===== src/rtl/log_pkg.sv =====
// log_pkg: shared state encoding and defaults for the log RAM readout path.
package log_pkg;

    localparam int LOG_NB_ADDR = 10;
    localparam int LOG_NB_DATA = 8;

    // Edges from o_rd_en to usable i_rd_data. The READ -> WAIT pair spans this.
    localparam int RAM_RD_LAT = 1;

    typedef enum logic [2:0] {
        IDLE,
        READ,
        WAIT,
        PRESENT,
        CHKSUM,
        DONE
    } log_state_t;

endpackage


===== src/rtl/log_stream_out_reg.sv =====
// log_stream_out_reg: registered data/valid holding stage of the readout stream.
// A load strobe captures a word and raises valid; the word is held until the
// consumer accepts it. o_fire marks the edge on which the transfer happens.
module log_stream_out_reg
    import log_pkg::*;
#(
    parameter int NB_DATA = LOG_NB_DATA
) (
    input  logic               clock,
    input  logic               i_reset,
    input  logic               i_enable,
    input  logic               i_load,
    input  logic [NB_DATA-1:0] i_load_data,
    input  logic               i_ready,
    output logic [NB_DATA-1:0] o_data,
    output logic               o_valid,
    output logic               o_fire
);

    // A frozen stage never completes a handshake, even with ready high.
    assign o_fire = o_valid & i_ready & i_enable;

    // Hold the word until accepted; a load on the accepting edge wins.
    always_ff @(posedge clock or posedge i_reset) begin
        if (i_reset) begin
            o_data  <= '0;
            o_valid <= 1'b0;
        end else if (i_enable) begin
            if (i_load) begin
                o_data  <= i_load_data;
                o_valid <= 1'b1;
            end else if (o_fire) begin
                o_valid <= 1'b0;
            end
        end
    end

endmodule


===== src/rtl/log_ram_reader.sv =====
// log_ram_reader: drains the data-logging BRAM after capture, words 0..last in
// order, through the RAM's synchronous read port onto a valid/ready stream.
// Optional build macro LOG_READER_CHECKSUM_EN appends an XOR checksum word.
module log_ram_reader
    import log_pkg::*;
#(
    parameter int NB_ADDR = LOG_NB_ADDR,
    parameter int NB_DATA = LOG_NB_DATA
) (
    input  logic               clock,
    input  logic               i_reset,
    input  logic               i_enable,
    input  logic               i_start,
    input  logic [NB_ADDR-1:0] i_last_addr,
    output logic               o_rd_en,
    output logic [NB_ADDR-1:0] o_rd_addr,
    input  logic [NB_DATA-1:0] i_rd_data,
    output logic [NB_DATA-1:0] o_data,
    output logic               o_valid,
    input  logic               i_ready,
    output logic               o_busy,
    output logic               o_done
);

    log_state_t         state_q, state_d;
    logic [NB_ADDR-1:0] last_q, last_d;
    logic [NB_ADDR-1:0] rd_addr_q, rd_addr_d;
    logic               rd_en_q, rd_en_d;
    logic               busy_q, busy_d;
    logic               done_q, done_d;
    logic               load;
    logic [NB_DATA-1:0] load_data;
    logic               fire;
`ifdef LOG_READER_CHECKSUM_EN
    logic [NB_DATA-1:0] acc_q, acc_d;
`endif

    // Next-state and next-register values for the readout sequencer.
    // NOTE: every signal gets a default before the case, so no path leaves one unassigned and no latch is inferred.
    always_comb begin
        state_d   = state_q;
        last_d    = last_q;
        rd_addr_d = rd_addr_q;
        rd_en_d   = rd_en_q;
        load      = 1'b0;
        load_data = i_rd_data;
`ifdef LOG_READER_CHECKSUM_EN
        acc_d     = acc_q;
`endif
        case (state_q)
            IDLE, DONE: begin
                if (i_start) begin
                    last_d    = i_last_addr;
                    rd_addr_d = '0;
                    rd_en_d   = 1'b1;
`ifdef LOG_READER_CHECKSUM_EN
                    acc_d     = '0;
`endif
                    state_d   = READ;
                end
            end
            READ: begin
                // The RAM registers its output on this edge.
                rd_en_d = 1'b0;
                state_d = WAIT;
            end
            WAIT: begin
                load    = 1'b1;
                state_d = PRESENT;
            end
            PRESENT: begin
                if (fire) begin
`ifdef LOG_READER_CHECKSUM_EN
                    acc_d = acc_q ^ o_data;
`endif
                    // Termination is checked before the increment, so the address never wraps.
                    if (rd_addr_q == last_q) begin
`ifdef LOG_READER_CHECKSUM_EN
                        load      = 1'b1;
                        load_data = acc_q ^ o_data;
                        state_d   = CHKSUM;
`else
                        state_d   = DONE;
`endif
                    end else begin
                        rd_addr_d = rd_addr_q + NB_ADDR'(1);
                        rd_en_d   = 1'b1;
                        state_d   = READ;
                    end
                end
            end
`ifdef LOG_READER_CHECKSUM_EN
            CHKSUM: begin
                if (fire) begin
                    state_d = DONE;
                end
            end
`endif
            default: begin
                state_d = IDLE;
            end
        endcase
        // Status flags are registered from the next state so they line up with it.
        busy_d = (state_d != IDLE) && (state_d != DONE);
        done_d = (state_d == DONE);
    end

    // State and control registers; everything holds while i_enable is low.
    // NOTE: sequential state uses non-blocking assignments so every register samples pre-edge values.
    always_ff @(posedge clock or posedge i_reset) begin
        if (i_reset) begin
            state_q   <= IDLE;
            last_q    <= '0;
            rd_addr_q <= '0;
            rd_en_q   <= 1'b0;
            busy_q    <= 1'b0;
            done_q    <= 1'b0;
`ifdef LOG_READER_CHECKSUM_EN
            acc_q     <= '0;
`endif
        end else if (i_enable) begin
            state_q   <= state_d;
            last_q    <= last_d;
            rd_addr_q <= rd_addr_d;
            rd_en_q   <= rd_en_d;
            busy_q    <= busy_d;
            done_q    <= done_d;
`ifdef LOG_READER_CHECKSUM_EN
            acc_q     <= acc_d;
`endif
        end
    end

    log_stream_out_reg #(
        .NB_DATA (NB_DATA)
    ) u_stream_out (
        .clock       (clock),
        .i_reset     (i_reset),
        .i_enable    (i_enable),
        .i_load      (load),
        .i_load_data (load_data),
        .i_ready     (i_ready),
        .o_data      (o_data),
        .o_valid     (o_valid),
        .o_fire      (fire)
    );

    assign o_rd_en   = rd_en_q;
    assign o_rd_addr = rd_addr_q;
    assign o_busy    = busy_q;
    assign o_done    = done_q;

endmodule


===== config.mk =====
export PLATFORM = ihp-sg13g2
export DESIGN_NAME = log_ram_reader
export DESIGN_NICKNAME = d
export VERILOG_FILES = /design/src/rtl/log_pkg.sv /design/src/rtl/log_stream_out_reg.sv /design/src/rtl/log_ram_reader.sv
export SDC_FILE = /design/constraint.sdc
export NUM_CORES = 1
export LEC_CHECK = 0
export BUFFER_PORTS_ARGS = -buffer_cell sg13g2_buf_2
export CORE_MARGIN = 17
export CORE_UTILIZATION = 50
export DETAILED_ROUTE_END_ITERATION = 8
export PLACE_DENSITY = 0.76
export SLEW_MARGIN = 20
export SYNTH_ARGS = -nofsm -noshare
export SYNTH_HDL_FRONTEND = slang
export SYNTH_HIERARCHICAL = 1
export SYNTH_SLANG_ARGS = --single-unit

===== constraint.sdc =====
create_clock -name clock -period 1.7 [get_ports clock]
set_clock_uncertainty 0.1 [all_clocks]
set_input_delay 0.255 -clock clock [delete_from_list [all_inputs] [get_ports clock]]
set_output_delay 0.255 -clock clock [all_outputs]
set_load 0.02 [all_outputs]

===== ihp-sg13g2_excerpts/config.mk =====
# Excerpt of ihp-sg13g2/config.mk
# The design's config.mk overrides what is set with ?=.
export DONT_USE_CELLS += \
sg13g2_lgcp_1 \
sg13g2_sighold \
sg13g2_slgcp_1 \
sg13g2_dfrbp_2
export IO_PLACER_V ?= Metal2
export IO_PLACER_H ?= Metal3
export CORE_MARGIN ?= 17.5
export PLACE_DENSITY ?= 0.65
export MIN_ROUTING_LAYER    ?= Metal2
export MAX_ROUTING_LAYER    ?= Metal5

===== ihp-sg13g2_excerpts/tech.lef =====
# Excerpt of ihp-sg13g2/lef/sg13g2_tech.lef
LAYER Metal2
  TYPE ROUTING ;
  DIRECTION VERTICAL ;
  PITCH 0.48 ;
  WIDTH 0.20 ;
END Metal2
LAYER Metal3
  TYPE ROUTING ;
  DIRECTION HORIZONTAL ;
  PITCH 0.42 ;
  WIDTH 0.20 ;
END Metal3
LAYER Metal4
  TYPE ROUTING ;
  DIRECTION VERTICAL ;
  PITCH 0.48 ;
  WIDTH 0.20 ;
END Metal4
LAYER Metal5
  TYPE ROUTING ;
  DIRECTION HORIZONTAL ;
  PITCH 0.42 ;
  WIDTH 0.20 ;
END Metal5
# Excerpt of ihp-sg13g2/lef/sg13g2_stdcell.lef
SITE CoreSite
  CLASS CORE ;
  SIZE 0.48 BY 3.78 ;
END CoreSite

===== ihp-sg13g2_excerpts/setRC.tcl =====
# Excerpt of ihp-sg13g2/setRC.tcl
# Resistance in kohm and capacitance in pF, per um of wire. Final timing uses extracted values instead.
set_layer_rc -layer Metal2 -resistance 2.53519E-03 -capacitance 1.69121E-04
set_layer_rc -layer Metal3 -resistance 1.54329E-03 -capacitance 1.82832E-04
set_layer_rc -layer Metal4 -resistance 6.31424E-04 -capacitance 1.66454E-04
set_layer_rc -layer Metal5 -resistance 6.84051E-04 -capacitance 8.57431E-05
set_wire_rc -signal -resistance 2.07259E-03 -capacitance 1.73072E-04
set_wire_rc -clock -resistance 2.48603E-03 -capacitance 1.44812E-04

===== ihp-sg13g2_excerpts/cells.lib =====
/* An excerpt, not the whole library; the values are those that the flow read. Cells: for some kinds
   of gate, the type with the most total area after synthesis of run 1. Some cells of the worst
   setup path after layout of run 1 are included. Delay tables are given for some arcs of that path,
   cut to the rows and columns near its slews and loads. Of an arc's conditions, only those that set
   its delay on the path are kept. Everything else is left out. */
/* ihp-sg13g2/lib/sg13g2_stdcell_typ_1p20V_25C.lib */
library (sg13g2_stdcell_typ_1p20V_25C) {
  delay_model : table_lookup;
  capacitive_load_unit (1,pf);
  leakage_power_unit : "1pW";
  time_unit : "1ns";
  voltage_unit : "1V";
  nom_temperature : 25;
  nom_voltage : 1.2;
  operating_conditions (sg13g2_stdcell_typ_1p20V_25C) {
    process : 1;
    temperature : 25;
    voltage : 1.2;
  }
  lu_table_template (TIMING_DELAY_7x7ds1) {
    variable_1 : input_net_transition;
    variable_2 : total_output_net_capacitance;
  }
  cell (sg13g2_a21o_1) {
    area : 12.7008;
    cell_leakage_power : 158.296;
    pin (X) {
      direction : "output";
      function : "((A1*A2)+B1)";
      max_capacitance : 0.3;
      timing () {
        related_pin : "B1";
        timing_sense : positive_unate;
        timing_type : combinational;
        when : "(A1 * !A2)";
        cell_fall (TIMING_DELAY_7x7ds1) {
          index_1 ("0.0186, 0.0966");
          index_2 ("0.001, 0.0234");
          values ( \
            "0.0901402, 0.154753", \
            "0.12255, 0.187535" \
          );
        }
      }
    }
    pin (A1) {
      direction : "input";
      capacitance : 0.00271758;
      rise_capacitance : 0.00270998;
      fall_capacitance : 0.00272519;
    }
    pin (A2) {
      direction : "input";
      capacitance : 0.00280734;
      rise_capacitance : 0.00285139;
      fall_capacitance : 0.00276328;
    }
    pin (B1) {
      direction : "input";
      capacitance : 0.00263163;
      rise_capacitance : 0.00269596;
      fall_capacitance : 0.00256731;
    }
  }
  cell (sg13g2_buf_1) {
    area : 7.2576;
    pin (X) {
      direction : "output";
      function : "A";
      max_capacitance : 0.3;
      timing () {
        related_pin : "A";
        timing_sense : positive_unate;
        timing_type : combinational;
        cell_rise (TIMING_DELAY_7x7ds1) {
          index_1 ("0.0966, 0.174, 0.3294, 0.6408");
          index_2 ("0.0234, 0.039, 0.0648");
          values ( \
            "0.149228, 0.192875, 0.26469", \
            "0.170779, 0.214343, 0.286279", \
            "0.202704, 0.246186, 0.317797", \
            "0.249008, 0.292117, 0.363637" \
          );
        }
      }
    }
    pin (A) {
      direction : "input";
      capacitance : 0.00226339;
      rise_capacitance : 0.00229273;
      fall_capacitance : 0.00223405;
    }
  }
  cell (sg13g2_dfrbpq_1) {
    area : 48.9888;
    cell_leakage_power : 510.516;
    pin (Q) {
      direction : "output";
      function : "IQ";
      max_capacitance : 0.3;
      timing () {
        related_pin : "CLK";
        timing_sense : non_unate;
        timing_type : rising_edge;
        cell_rise (TIMING_DELAY_7x7ds1) {
          index_1 ("0.0186, 0.0966, 0.174");
          index_2 ("0.039, 0.0648, 0.108");
          values ( \
            "0.264872, 0.336742, 0.456284", \
            "0.303134, 0.374646, 0.494267", \
            "0.328671, 0.400172, 0.519756" \
          );
        }
      }
    }
    pin (CLK) {
      direction : "input";
      capacitance : 0.00276968;
      rise_capacitance : 0.00296935;
      fall_capacitance : 0.00253673;
    }
    pin (D) {
      direction : "input";
      capacitance : 0.00141962;
      rise_capacitance : 0.00140953;
      fall_capacitance : 0.00142972;
    }
    pin (RESET_B) {
      direction : "input";
      capacitance : 0.00508666;
      rise_capacitance : 0.00509659;
      fall_capacitance : 0.00507838;
    }
    ff (IQ,IQN) {
      clear : "RESET_B'";
      clocked_on : "CLK";
      next_state : "D";
    }
  }
  cell (sg13g2_mux2_1) {
    area : 18.144;
    cell_leakage_power : 246.339;
    pin (X) {
      direction : "output";
      function : "(!S*A0)+(S*A1)";
      max_capacitance : 0.3;
    }
    pin (A0) {
      direction : "input";
      capacitance : 0.00278055;
      rise_capacitance : 0.00282301;
      fall_capacitance : 0.00273808;
    }
    pin (A1) {
      direction : "input";
      capacitance : 0.00288461;
      rise_capacitance : 0.0029269;
      fall_capacitance : 0.00284232;
    }
    pin (S) {
      direction : "input";
      capacitance : 0.00505031;
      rise_capacitance : 0.00509659;
      fall_capacitance : 0.00500403;
    }
  }
  cell (sg13g2_nand3_1) {
    area : 9.072;
    cell_leakage_power : 87.1848;
    pin (Y) {
      direction : "output";
      function : "!(A*B*C)";
      max_capacitance : 0.3;
    }
    pin (A) {
      direction : "input";
      capacitance : 0.00287977;
      rise_capacitance : 0.00291574;
      fall_capacitance : 0.0028438;
    }
    pin (B) {
      direction : "input";
      capacitance : 0.00300949;
      rise_capacitance : 0.00311491;
      fall_capacitance : 0.00290407;
    }
    pin (C) {
      direction : "input";
      capacitance : 0.00297917;
      rise_capacitance : 0.00310025;
      fall_capacitance : 0.00285809;
    }
  }
  cell (sg13g2_nor4_2) {
    area : 21.7728;
    pin (Y) {
      direction : "output";
      function : "!(A+B+C+D)";
      max_capacitance : 0.6;
      timing () {
        related_pin : "A";
        timing_sense : negative_unate;
        timing_type : combinational;
        cell_rise (TIMING_DELAY_7x7ds1) {
          index_1 ("0.0186, 0.0966, 0.174");
          index_2 ("0.001, 0.0468, 0.078");
          values ( \
            "0.111204, 0.386114, 0.570494", \
            "0.13666, 0.41212, 0.597162", \
            "0.153314, 0.431654, 0.616906" \
          );
        }
      }
    }
    pin (A) {
      direction : "input";
      capacitance : 0.00575888;
      rise_capacitance : 0.00569235;
      fall_capacitance : 0.0058254;
    }
    pin (B) {
      direction : "input";
      capacitance : 0.00571716;
      rise_capacitance : 0.00569981;
      fall_capacitance : 0.0057345;
    }
    pin (C) {
      direction : "input";
      capacitance : 0.00567206;
      rise_capacitance : 0.00570015;
      fall_capacitance : 0.00564397;
    }
    pin (D) {
      direction : "input";
      capacitance : 0.00553397;
      rise_capacitance : 0.00571868;
      fall_capacitance : 0.00534926;
    }
  }
  cell (sg13g2_xnor2_1) {
    area : 14.5152;
    cell_leakage_power : 194.767;
    pin (Y) {
      direction : "output";
      function : "!(A^B)";
      max_capacitance : 0.3;
      timing () {
        related_pin : "B";
        timing_sense : positive_unate;
        timing_type : combinational;
        when : "A";
        cell_rise (TIMING_DELAY_7x7ds1) {
          index_1 ("0.0186, 0.0966, 0.174, 0.3294");
          index_2 ("0.001, 0.0234");
          values ( \
            "0.0680719, 0.134896", \
            "0.100331, 0.168662", \
            "0.121679, 0.190904", \
            "0.151833, 0.223555" \
          );
        }
      }
    }
    pin (A) {
      direction : "input";
      capacitance : 0.00562179;
      rise_capacitance : 0.00565498;
      fall_capacitance : 0.0055886;
    }
    pin (B) {
      direction : "input";
      capacitance : 0.00508831;
      rise_capacitance : 0.00510961;
      fall_capacitance : 0.00506701;
    }
  }
}

# Cells and area after synthesis of run 1, for the excerpt's cell types
[synth_cell_usage] lib_cell="dfrbpq_1" count=34 total_area_um2=1665.6
[synth_cell_usage] lib_cell="mux2_1" count=19 total_area_um2=344.7
[synth_cell_usage] lib_cell="nand3_1" count=18 total_area_um2=163.3
[synth_cell_usage] lib_cell="xnor2_1" count=11 total_area_um2=159.7
[synth_cell_usage] lib_cell="a21o_1" count=11 total_area_um2=139.7
[synth_cell_usage] lib_cell="buf_1" count=4 total_area_um2=29.0
[synth_cell_usage] lib_cell="nor4_2" count=1 total_area_um2=21.8
[synth_cell_usage] lib_cell="types not in the excerpt (21)" count=79 total_area_um2=772.8
[synth_cell_usage] lib_cell="all cells" count=177 total_area_um2=3296.6

# Cell delays on the worst setup path of the routed design of run 1
# Extracted parasitics: loads include the wires, and delays are computed at the effective capacitance, not at the whole load.
[layout_launch] path_type="reg2reg" launch_clock_arrival_ns=0.2165
[layout_path_arcs] lib_cell="dfrbpq_1" arc="CLK->Q" edges="rise->rise" wire_delay_in_ns=0.0000 in_slew_ns=0.0368 fanout=8 load_pF=0.0392 cell_delay_ns=0.2736 out_arrival_ns=0.4901
[layout_path_arcs] lib_cell="xnor2_1" arc="B->Y" edges="rise->rise" wire_delay_in_ns=0.0010 in_slew_ns=0.1638 fanout=2 load_pF=0.0077 cell_delay_ns=0.1395 out_arrival_ns=0.6306
[layout_path_arcs] lib_cell="nand4_1" arc="A->Y" edges="rise->fall" wire_delay_in_ns=0.0001 in_slew_ns=0.1103 fanout=1 load_pF=0.0070 cell_delay_ns=0.1375 out_arrival_ns=0.7682
[layout_path_arcs] lib_cell="nor4_2" arc="A->Y" edges="fall->rise" wire_delay_in_ns=0.0000 in_slew_ns=0.1204 fanout=4 load_pF=0.0211 cell_delay_ns=0.2629 out_arrival_ns=1.0312
[layout_path_arcs] lib_cell="buf_1" arc="A->X" edges="rise->rise" wire_delay_in_ns=0.0004 in_slew_ns=0.2289 fanout=6 load_pF=0.0242 cell_delay_ns=0.1840 out_arrival_ns=1.2156
[layout_path_arcs] lib_cell="nor3_1" arc="A->Y" edges="rise->fall" wire_delay_in_ns=0.0002 in_slew_ns=0.1058 fanout=1 load_pF=0.0050 cell_delay_ns=0.0735 out_arrival_ns=1.2894
[layout_path_arcs] lib_cell="a21o_1" arc="B1->X" edges="fall->fall" wire_delay_in_ns=0.0000 in_slew_ns=0.0524 fanout=1 load_pF=0.0085 cell_delay_ns=0.1259 out_arrival_ns=1.4153
[layout_capture] arrival_time_ns=1.4154 required_time_ns=1.7001 setup_slack_ns=0.2847

==> summary.txt, run 1 <==
STA
  – Worst-margin pin slew: ~0.29 ns
  – Setup_tns: 0 ns
  – Final period util: 83.25%
  – Final setup fails: 0
  – RSZ-0062 raised after global routing: false
  – Max Fclk: 706.6 MHz
  – Slew headroom: 88.52%
  – Max-fanout violation count: 0
  – Final Hold Violating Endpoints: 0
  – Slew Viols, Final: 0
  – Min cycle time layout: 1.415 ns

Synth
  – Area of the mapped netlist: between 3000 and 4000 µm²
  – Synth top area cells: dfrbpq_1 (51%), mux2_1 (10%), nand3_1 (5.0%)
  – YS warnings: 4
  – Number of synthesized register bits: 34
  – Mapped Cells: approximately 180
  – Post-synth top area share: 50.53%
  – Largest area contributor in the netlist: dfrbpq_1
  – Seq/Total Area, Yosys: roughly half
  – Post-Syn Area per Cell: 18.63 µm²
  – Syn nets: 200
  – Yosys cell types: 28

Route
  – Wire length on Metal2: just over 3 mm
  – Pre-antenna DRT Iters: 4
  – # DRC: 0
  – Iter 0 DRT Violations: 84
  – Via/cell ratio: 6.112
  – Top layer used by detailed routing: Metal5
  – Metal3 Wirelength: ~2.7 mm
  – Final WL: approximately 6.0 mm
  – Via count: 1,479
  – Drt wl/cell: about 25 µm
  – Metal4 wire length: between 200 and 250 µm
  – Post-DRT Antenna Nets: 0

Power and ir drop
  – Leakage power: ~160 nW
  – P per Cell Area: 665.0 nW/µm²
  – Peak supply drop: 0.008212 V
  – Total power: 0.002548 W

Cells and area
  – Ant. Diodes: 0
  – Final instance area: between 3000 and 4000 µm²
  – Commonest non-fill, non-tap cell in the layout: buf_2
  – Final core occ: between 60% and 70%
  – Share of cells above drive strength 1: 23.97%
  – Register Area: 1666 µm²
  – Area Overhead vs Synth: 16.24%
  – Filler cell count: roughly 310
  – Commonest non-fill, non-tap cells in the layout: buf_2 (44), dfrbpq_1 (34), mux2_1 (19)
  – Multi-input gate area: approximately 1400 µm²
  – Final net count: around 260

Die
  – Core Rows: 20
  – Die height: between 100 and 150 µm
  – # IOs: 45
  – Core ar.: 6096 µm²
  – TAP cells: 0
  – Die width: 115.2 µm
  – Die area: 13,270 µm²
  – Initial core utilization: 54.08%

Flow run
  – Max-cap viol count: 0

GRT
  – Antenna violations before repair: 0
  – Vias in the first global route: 1,596
  – First-pass GRT wire length: ~10 mm
  – Grt ovf: 0
  – Pin count of the biggest net entering global routing: 9
  – GRT Resource Usage Total: between 6 and 7%

Placed design
  – Placed instance area: between 3000 and 4000 µm²
  – HPWL after detailed placement: between 4 and 5 mm
  – IO buf count: 44
  – Routability Congestion: roughly 0.60

Clock tree
  – CTS Buf Count: 9
  – Setup Buffers After CTS: 0
  – Root Buffer: buf_4
  – CTS Sinks: 34
  – H-tree depth: 3
  – CTS Hold Buffers Added: 0
  – CTS clk-pin slew, worst paths: roughly 0.04 ns
  – Cts repair resizes: 0
  – Worst-Skew Late Latency: between 0.2 and 0.25 ns
  – CTS Buffer Depth: 2
  – CTS tree: built

Worst setup path
  – Worst path cell trace: xnor2_1 -> nand4_1 -> nor4_2 -> buf_1 -> nor3_1 -> a21o_1
  – Setup crit end kind: flop
  – CP Class: flop to flop
  – Slowest stage delay, CP: approximately 0.27 ns
  – Crit-path leading delay family: simple AND/OR/NAND/NOR gates
  – Crit path buffers/inverters: 1
  – CP Max Fanout: 8
  – Slowest-stage cell, CP: dfrbpq_1
  – Required time worst endpoint: 1.70 ns
  – CP arrival: roughly 1.4 ns
  – Critical Path Start Type: flop

Run status
  – Outcome: finished clean

Worst hold path
  – Hold WC Path Type: input port to flop
through the flow:
step | worst slack, ns | cells | hold slack [ns]
after floorplan | 0.4438 | 177 | 0.2073
after global placement | 0.1924 | 227 | 0.1841
after detailed placement | 0.1085 | 227 | 0.1962
after CTS | 0.2784 | 242 | 0.1127
after global routing | 0.1346 | 242 | 0.09842
final | 0.2847 | 242 | 0.1226
where the power goes:
part | internal (W) | switching (W) | total, W
clock network | 0.000204 | 0.000186 | 0.000390
logic | 0.000308 | 0.000316 | 0.000625
registers | 0.00141 | 0.000118 | 0.00153
final timing paths:
path,start,to,slack [ns],cells after the start
max in group asynchronous,i_reset,o_rd_addr[2],0.92,3
worst min-delay path,i_last_addr[5],last_q[5],0.12,2
worst max-delay path,o_rd_addr[4],o_rd_addr[4],0.28,6
worst max register to register,o_rd_addr[4],o_rd_addr[4],0.28,6
min in group asynchronous,i_reset,u_stream_out/o_valid,0.15,2
worst min register to register,o_rd_en,o_rd_en,0.21,2
area by class of cell:
type / count / area share (%)
multi-input combinational: 124 / 37.55
sequential: 34 / 43.47
clock buffer: 9 / 3.409
clock inverter: 6 / 0.8523
inverter: 9 / 1.278
timing repair buffer: 60 / 13.45
cells by family after synthesis:
| kind of cell | after synthesis | synth area share [%] |
|---|---|---|
| compound gates | 24 | 8.031 |
| flops | 34 | 50.53 |
| simple gates | 70 | 20.31 |
| xor+xnor | 11 | 4.843 |
| buf+inv | 19 | 5.834 |
| mux | 19 | 10.46 |
cell usage after synthesis:
cell and instances:
and4_1 2, nor2_1 2, nor4_2 1, dfrbpq_1 34, nor2_2 1, a22oi_1 4, nor4_1 8, a21o_1 11
nand2b_1 4, nand3_1 18, nor2b_2 1, inv_1 9, buf_1 4, nand2_2 2, nand4_1 3, buf_8 3
nor3_1 4, a21oi_1 4, or4_1 1, nor2b_1 2, xnor2_1 11, buf_4 3, o21ai_1 5, or2_1 3
nand2_1 13, and2_1 4, mux2_1 19, nand3b_1 1
routing by layer:
layer   vias to the layer above  GRT usage (%)
Metal4                        2         0.3520
Metal1                      777              -
Metal3                       49          10.51
Metal2                      651          17.14
Metal5                        -              0
flip-flops by register name (all words and copies together), names as in the netlist:
signal and flops:
u_stream_out/o_valid 1, last_q 10, state_q 3, u_stream_out/o_data 8, o_rd_addr 10, o_rd_en 1
o_busy 1
Power figures use the tool's default switching activity.
==> inputs of run 2 (changes only) <==
clock period = 1.4 ns   (was 1.7 ns; I/O delays follow)
==> run 2 against run 1 <==
  * First-iteration DRC count down 29%
  * Sequential power up 21%
  * Sequential share of layout area down 1.0 points
  * Register-to-register slack worse by 0.20 ns
  * Critical path depth unchanged
  * Cell count up 3.3%
  * Core utilization up 1.5 points
  * Non-clock buffer count up 8
  * Via count up 6.3%
  * Combinational power up 28%
  * Routed wire length up 3.7%
  * Critical endpoint is now o_rd_addr[5]
  * Highest routed layer is now Metal4
==> summary.txt, run 2 (synthesis results as in run 1) <==
Run status
  – Outcome: finished clean

Worst setup path
  – Worst Setup SP: state_q[1]
  – CP Class: flop to flop
  – Crit path capture: o_rd_addr[5]
  – CP arrival: approximately 1.3 ns
  – R2r startpoint: state_q[1]
  – Setup crit end kind: flop
  – CP Max Fanout: 7
  – Critical Path Start Type: flop
  – Required time worst endpoint: about 1.4 ns
  – Reg2Reg Capture Point: o_rd_addr[5]
  – R2r setup slk: 0.09 ns
  – Reg2Reg Depth: 6

Route
  – Pre-antenna DRT Iters: 4
  – Final WL: approximately 6.3 mm
  – Via/cell ratio: roughly 6.3
  – # DRC: 0
  – Metal4 wire length: between 200 and 300 µm
  – Post-DRT Antenna Nets: 0
  – Wire length on Metal2: 3.115 mm
  – Via count: between 1,500 and 2,000
  – Iter 0 DRT Violations: 60
  – Metal3 Wirelength: around 2.9 mm
  – Drt wl/cell: roughly 25 µm

Cells and area
  – Commonest non-fill, non-tap cell in the layout: buf_2
  – Multi-input gate area: approximately 1400 µm²
  – Area Overhead vs Synth: 19.04%
  – Final net count: 269
  – Final instance area: a little under 4000 µm²
  – Commonest non-fill, non-tap cells in the layout: buf_2 (46), dfrbpq_1 (34), mux2_1 (19), buf_1 (19), nand3_1 (18)
  – Share of cells above drive strength 1: about a quarter
  – Ant. Diodes: 0
  – Register Area: about 1700 µm²
  – Filler cell count: between 300 and 400

Placed design
  – HPWL after detailed placement: just over 5 mm
  – Routability Congestion: 0.5892
  – IO buf count: 44
  – Placed instance area: ~3800 µm²

GRT
  – GRT Resource Usage Total: between 6 and 7%
  – Grt ovf: 0
  – Antenna violations before repair: 0
  – First-pass GRT wire length: about 10 mm
  – Vias in the first global route: 1,591
  – Pin count of the biggest net entering global routing: 9

Power and ir drop
  – Peak supply drop: between 0.008 and 0.009 V
  – P per Cell Area: roughly 800 nW/µm²
  – Leakage power: between 150 and 200 nW

Clock tree
  – CTS Buf Count: 9
  – CTS tree: built
  – Worst-Skew Late Latency: 0.22 ns
  – CTS clk-pin slew, worst paths: approximately 0.040 ns
  – Root Buffer: buf_4
  – H-tree depth: 3
  – CTS Buffer Depth: 2
  – CTS Hold Buffers Added: 0
  – CTS Sinks: 34

Die
  – TAP cells: 0
  – Die area: approximately 13,000 µm²
  – Core ar.: between 6000 and 7000 µm²
  – Initial core utilization: a little over half
  – Die width: 115.2 µm
  – Core Rows: 20
  – # IOs: 45
  – Die height: between 100 and 150 µm

STA
  – Min cycle time layout: between 1 and 1.5 ns
  – Max-fanout violation count: 0
  – Final Hold Violating Endpoints: 0
  – Max Fclk: between 700 and 800 MHz
  – Final period util: a little over nine tenths
  – Slew headroom: around nine tenths
  – Setup_tns: 0 ns
  – Worst-margin pin slew: ~0.22 ns
  – RSZ-0062 raised after global routing: false
  – Final setup fails: 0
  – Slew Viols, Final: 0

Flow run
  – Max-cap viol count: 0

Worst hold path
  – Hold WC Path Type: input port to flop
-- run 2: cell count changes in the layout (fill, tap and decap cells not counted), sizes merged --
cell and delta:
buf +8
-- run 2: through the flow --
step,setup WS (ns),hold WS (ns),std cells,util [%],power [W]
floorplan,0.1438,0.2073,177,-,0.002406
global placement,0.1089,0.1782,235,61.58,0.002625
detailed placement,0.07632,0.1772,235,61.58,0.002669
CTS,0.1015,0.07676,250,64.26,0.003148
global route,0.001525,0.06268,250,64.38,0.003294
finish,0.08795,0.08483,250,64.38,0.003131
-- run 2: per-layer routing --
| layer | vias to the layer above | track usage [%] | share of wire (%) |
|---|---|---|---|
| Metal1 | 795 | - | - |
| Metal4 | 0 | 0 | 4.4 |
| Metal3 | 59 | 10.69 | 46 |
| Metal2 | 718 | 17.56 | 50 |
| Metal5 | - | 0 | 0 |
-- run 2: power by group --
group / switching, W / internal [W] / total (W)
clock: 0.000231 / 0.000248 / 0.000479
combinational: 0.000405 / 0.000393 / 0.000799
sequential: 0.000136 / 0.00172 / 0.00185
-- run 2: what timing repair did --
action	CTS	global route
setup endpoints to repair	0	2
setup buffers	0	0
resized for setup	0	2
endpoints found under the hold margin	0	0
-- run 2: how the worst min path moves through the flow --
stage,startpoint,to,depth (start not counted)
2_1_floorplan,last_q[8],last_q[8],1
3_3_place_gp,o_rd_en,o_rd_en,2
3_5_place_dp,o_rd_en,o_rd_en,2
4_1_cts,i_last_addr[0],last_q[0],2
5_1_grt,i_rd_data[2],u_stream_out/o_data[2],2
6_report,i_last_addr[0],last_q[0],2
-- run 2: final cells by class --
cell class,instances,area share [%]
clock buffers,9,3.329
multi-input cells,124,36.66
flip-flops and latches,34,42.44
clock inverters,6,0.8322
inverters,9,1.248
repair buffers,68,15.49
-- run 2: worst max-delay path, stage by stage, from the launching register on --
cell and delay (ns):
dfrbpq_1 0.22, nand3b_1 0.18, nand2b_1 0.12, or4_1 0.27
buf_4 0.12, nand3_1 0.05, a21o_1 0.11
==> inputs of run 3 (changes only) <==
PLACE_DENSITY = 0.82   (was 0.76)
==> run 3 against run 2 <==
  * First-iteration DRC count grew 77%
  * Sequential share of layout area grew 0.079 points
  * Clock power about the same
  * Maximum frequency increased by 0.29%
  * Critical path depth is the same
  * Power shrank 0.45%
  * Flip-flop and latch count stayed put
==> summary.txt, run 3 (synthesis results as in run 1) <==
Worst setup path
  – Setup crit end kind: flop
  – Slowest-stage cell, CP: dfrbpq_1
  – Worst path cell trace: nand3b_1 -> nand2b_1 -> nor4_2 -> buf_1 -> a22oi_1 -> mux2_1
  – Critical Path Start Type: flop
  – Crit-path leading delay family: simple AND/OR/NAND/NOR gates
  – Slowest stage delay, CP: approximately 0.23 ns
  – CP Class: flop to flop
  – Required time worst endpoint: between 1 and 1.5 ns
  – Crit path buffers/inverters: 1
  – CP Max Fanout: 6
  – CP arrival: between 1 and 1.5 ns

STA
  – Final setup fails: 0
  – Setup_tns: 0 ns
  – Final period util: 93.45%
  – Slew Viols, Final: 0
  – WHS: between 0.07 and 0.08 ns
  – Max Fclk: 764.4 MHz
  – Slew headroom: between 90 and 100%
  – Worst-margin pin slew: roughly 0.24 ns
  – Min cycle time layout: between 1 and 1.5 ns
  – Final Hold Violating Endpoints: 0
  – RSZ-0062 raised after global routing: false
  – Max-fanout violation count: 0

Clock tree
  – H-tree depth: 3
  – CTS Buffer Depth: 2
  – CTS Sinks: 34
  – CTS Hold Buffers Added: 0
  – Root Buffer: buf_4
  – CTS clk-pin slew, worst paths: roughly 0.040 ns
  – Setup Buffers After CTS: 0
  – Cts repair resizes: 0
  – CTS tree: built
  – Worst-Skew Late Latency: 0.22 ns
  – CTS Buf Count: 9

Route
  – Pre-antenna DRT Iters: 4
  – Via count: roughly 1,500
  – Iter 0 DRT Violations: about 110
  – Post-DRT Antenna Nets: 0
  – Via/cell ratio: approximately 6.0
  – # DRC: 0
  – Drt wl/cell: 24.53 µm
  – Final WL: 6.156 mm

Cells and area
  – Area Overhead vs Synth: 18.82%
  – Filler cell count: between 300 and 400
  – Share of cells above drive strength 1: about a quarter
  – Ant. Diodes: 0
  – Commonest non-fill, non-tap cells in the layout: buf_2 (46), dfrbpq_1 (34), buf_1 (22)
  – Commonest non-fill, non-tap cell in the layout: buf_2
  – Final net count: between 200 and 300

Power and ir drop
  – Combinational power share: between 20% and 30%
  – Leakage power: between 150 and 200 nW
  – P per Cell Area: 795.6 nW/µm²
  – Sw Share: around a quarter
  – Pint: about 0.0024 W
  – Reg power frac: 59.7%
  – Part of the power in the clock network: roughly 15%
  – P_sw: between 0.0007 and 0.0008 W
  – Peak supply drop: around 0.0044 V

Die
  – Die area: about 13,000 µm²
  – Die width: 115.2 µm
  – # IOs: 45
  – Core Rows: 20
  – TAP cells: 0
  – Die height: approximately 120 µm
  – Initial core utilization: 54.08%
  – Core ar.: a little over 6000 µm²

Placed design
  – Routability Congestion: 0.5365
  – IO buf count: 44
  – HPWL after detailed placement: 4.828 mm

GRT
  – Grt ovf: 0
  – Vias in the first global route: ~1,600
  – Pin count of the biggest net entering global routing: 9
  – GRT Resource Usage Total: 6.621%
  – Antenna violations before repair: 0
  – First-pass GRT wire length: roughly 10 mm

Flow run
  – Max-cap viol count: 0

Worst hold path
  – Hold WC Path Type: input port to flop

Run status
  – Outcome: finished clean
## run 3: through the flow
step           setup slack, ns  utilization (%)  instance area (µm²)  instances  total power [W]
2_1_floorplan           0.1438                -                 3297        177         0.002406
3_3_place_gp            0.1065            61.55                 3752        236         0.002624
3_5_place_dp           0.06875            61.55                 3752        236         0.002655
4_1_cts                0.04935            64.23                 3915        251         0.003140
5_1_grt                0.01523            64.26                 3917        251         0.003275
6_report               0.09171            64.26                 3917        251         0.003117
## run 3: worst register-to-register path, delay by kind of cell, from the launching register on
| family | cells | stage delay (ns) |
|---|---|---|
| muxes | 1 | 0.12 |
| and+or+nand+nor | 3 | 0.51 |
| buffers and inverters | 1 | 0.14 |
| DFF | 1 | 0.23 |
| AOI/OAI and AO/OA | 1 | 0.09 |
## run 3: final timing paths
path,from,endpoint,slack (ns),depth (start not counted)
setup / recovery,state_q[1],o_busy,0.09,6
hold / removal,i_enable,state_q[1],0.07,2
setup reg to reg,state_q[1],o_busy,0.09,6
hold reg to reg,o_rd_en,o_rd_en,0.21,2
max in group asynchronous,i_reset,o_rd_addr[1],0.68,3
min in group asynchronous,i_reset,u_stream_out/o_valid,0.11,2
## run 3: power by group through the flow
stage                     sequential [W]  combinational [W]  clock, W
after floorplan                  0.00193           0.000480         0
after global placement           0.00187           0.000752         0
after detailed placement         0.00188           0.000774         0
after CTS                        0.00187           0.000776  0.000495
after global routing             0.00189           0.000846  0.000536
final                            0.00186           0.000775  0.000481
## run 3: metal layers
layer   vias up  wire (µm)  track usage [%]
Metal5        -          0                0
Metal3       49       2782            10.19
Metal2      664       3151            17.04
Metal4        0        222           0.1760
Metal1      796          -                -
## run 3: layout make-up
type,count,area [µm²],share of cell area (%)
clock buffers,9,130.6,3.335
repair buffers,69,600.6,15.33
multi-input cells,124,1439,36.73
inverters,9,48.99,1.251
flip-flops and latches,34,1666,42.52
clock inverters,6,32.66,0.8337
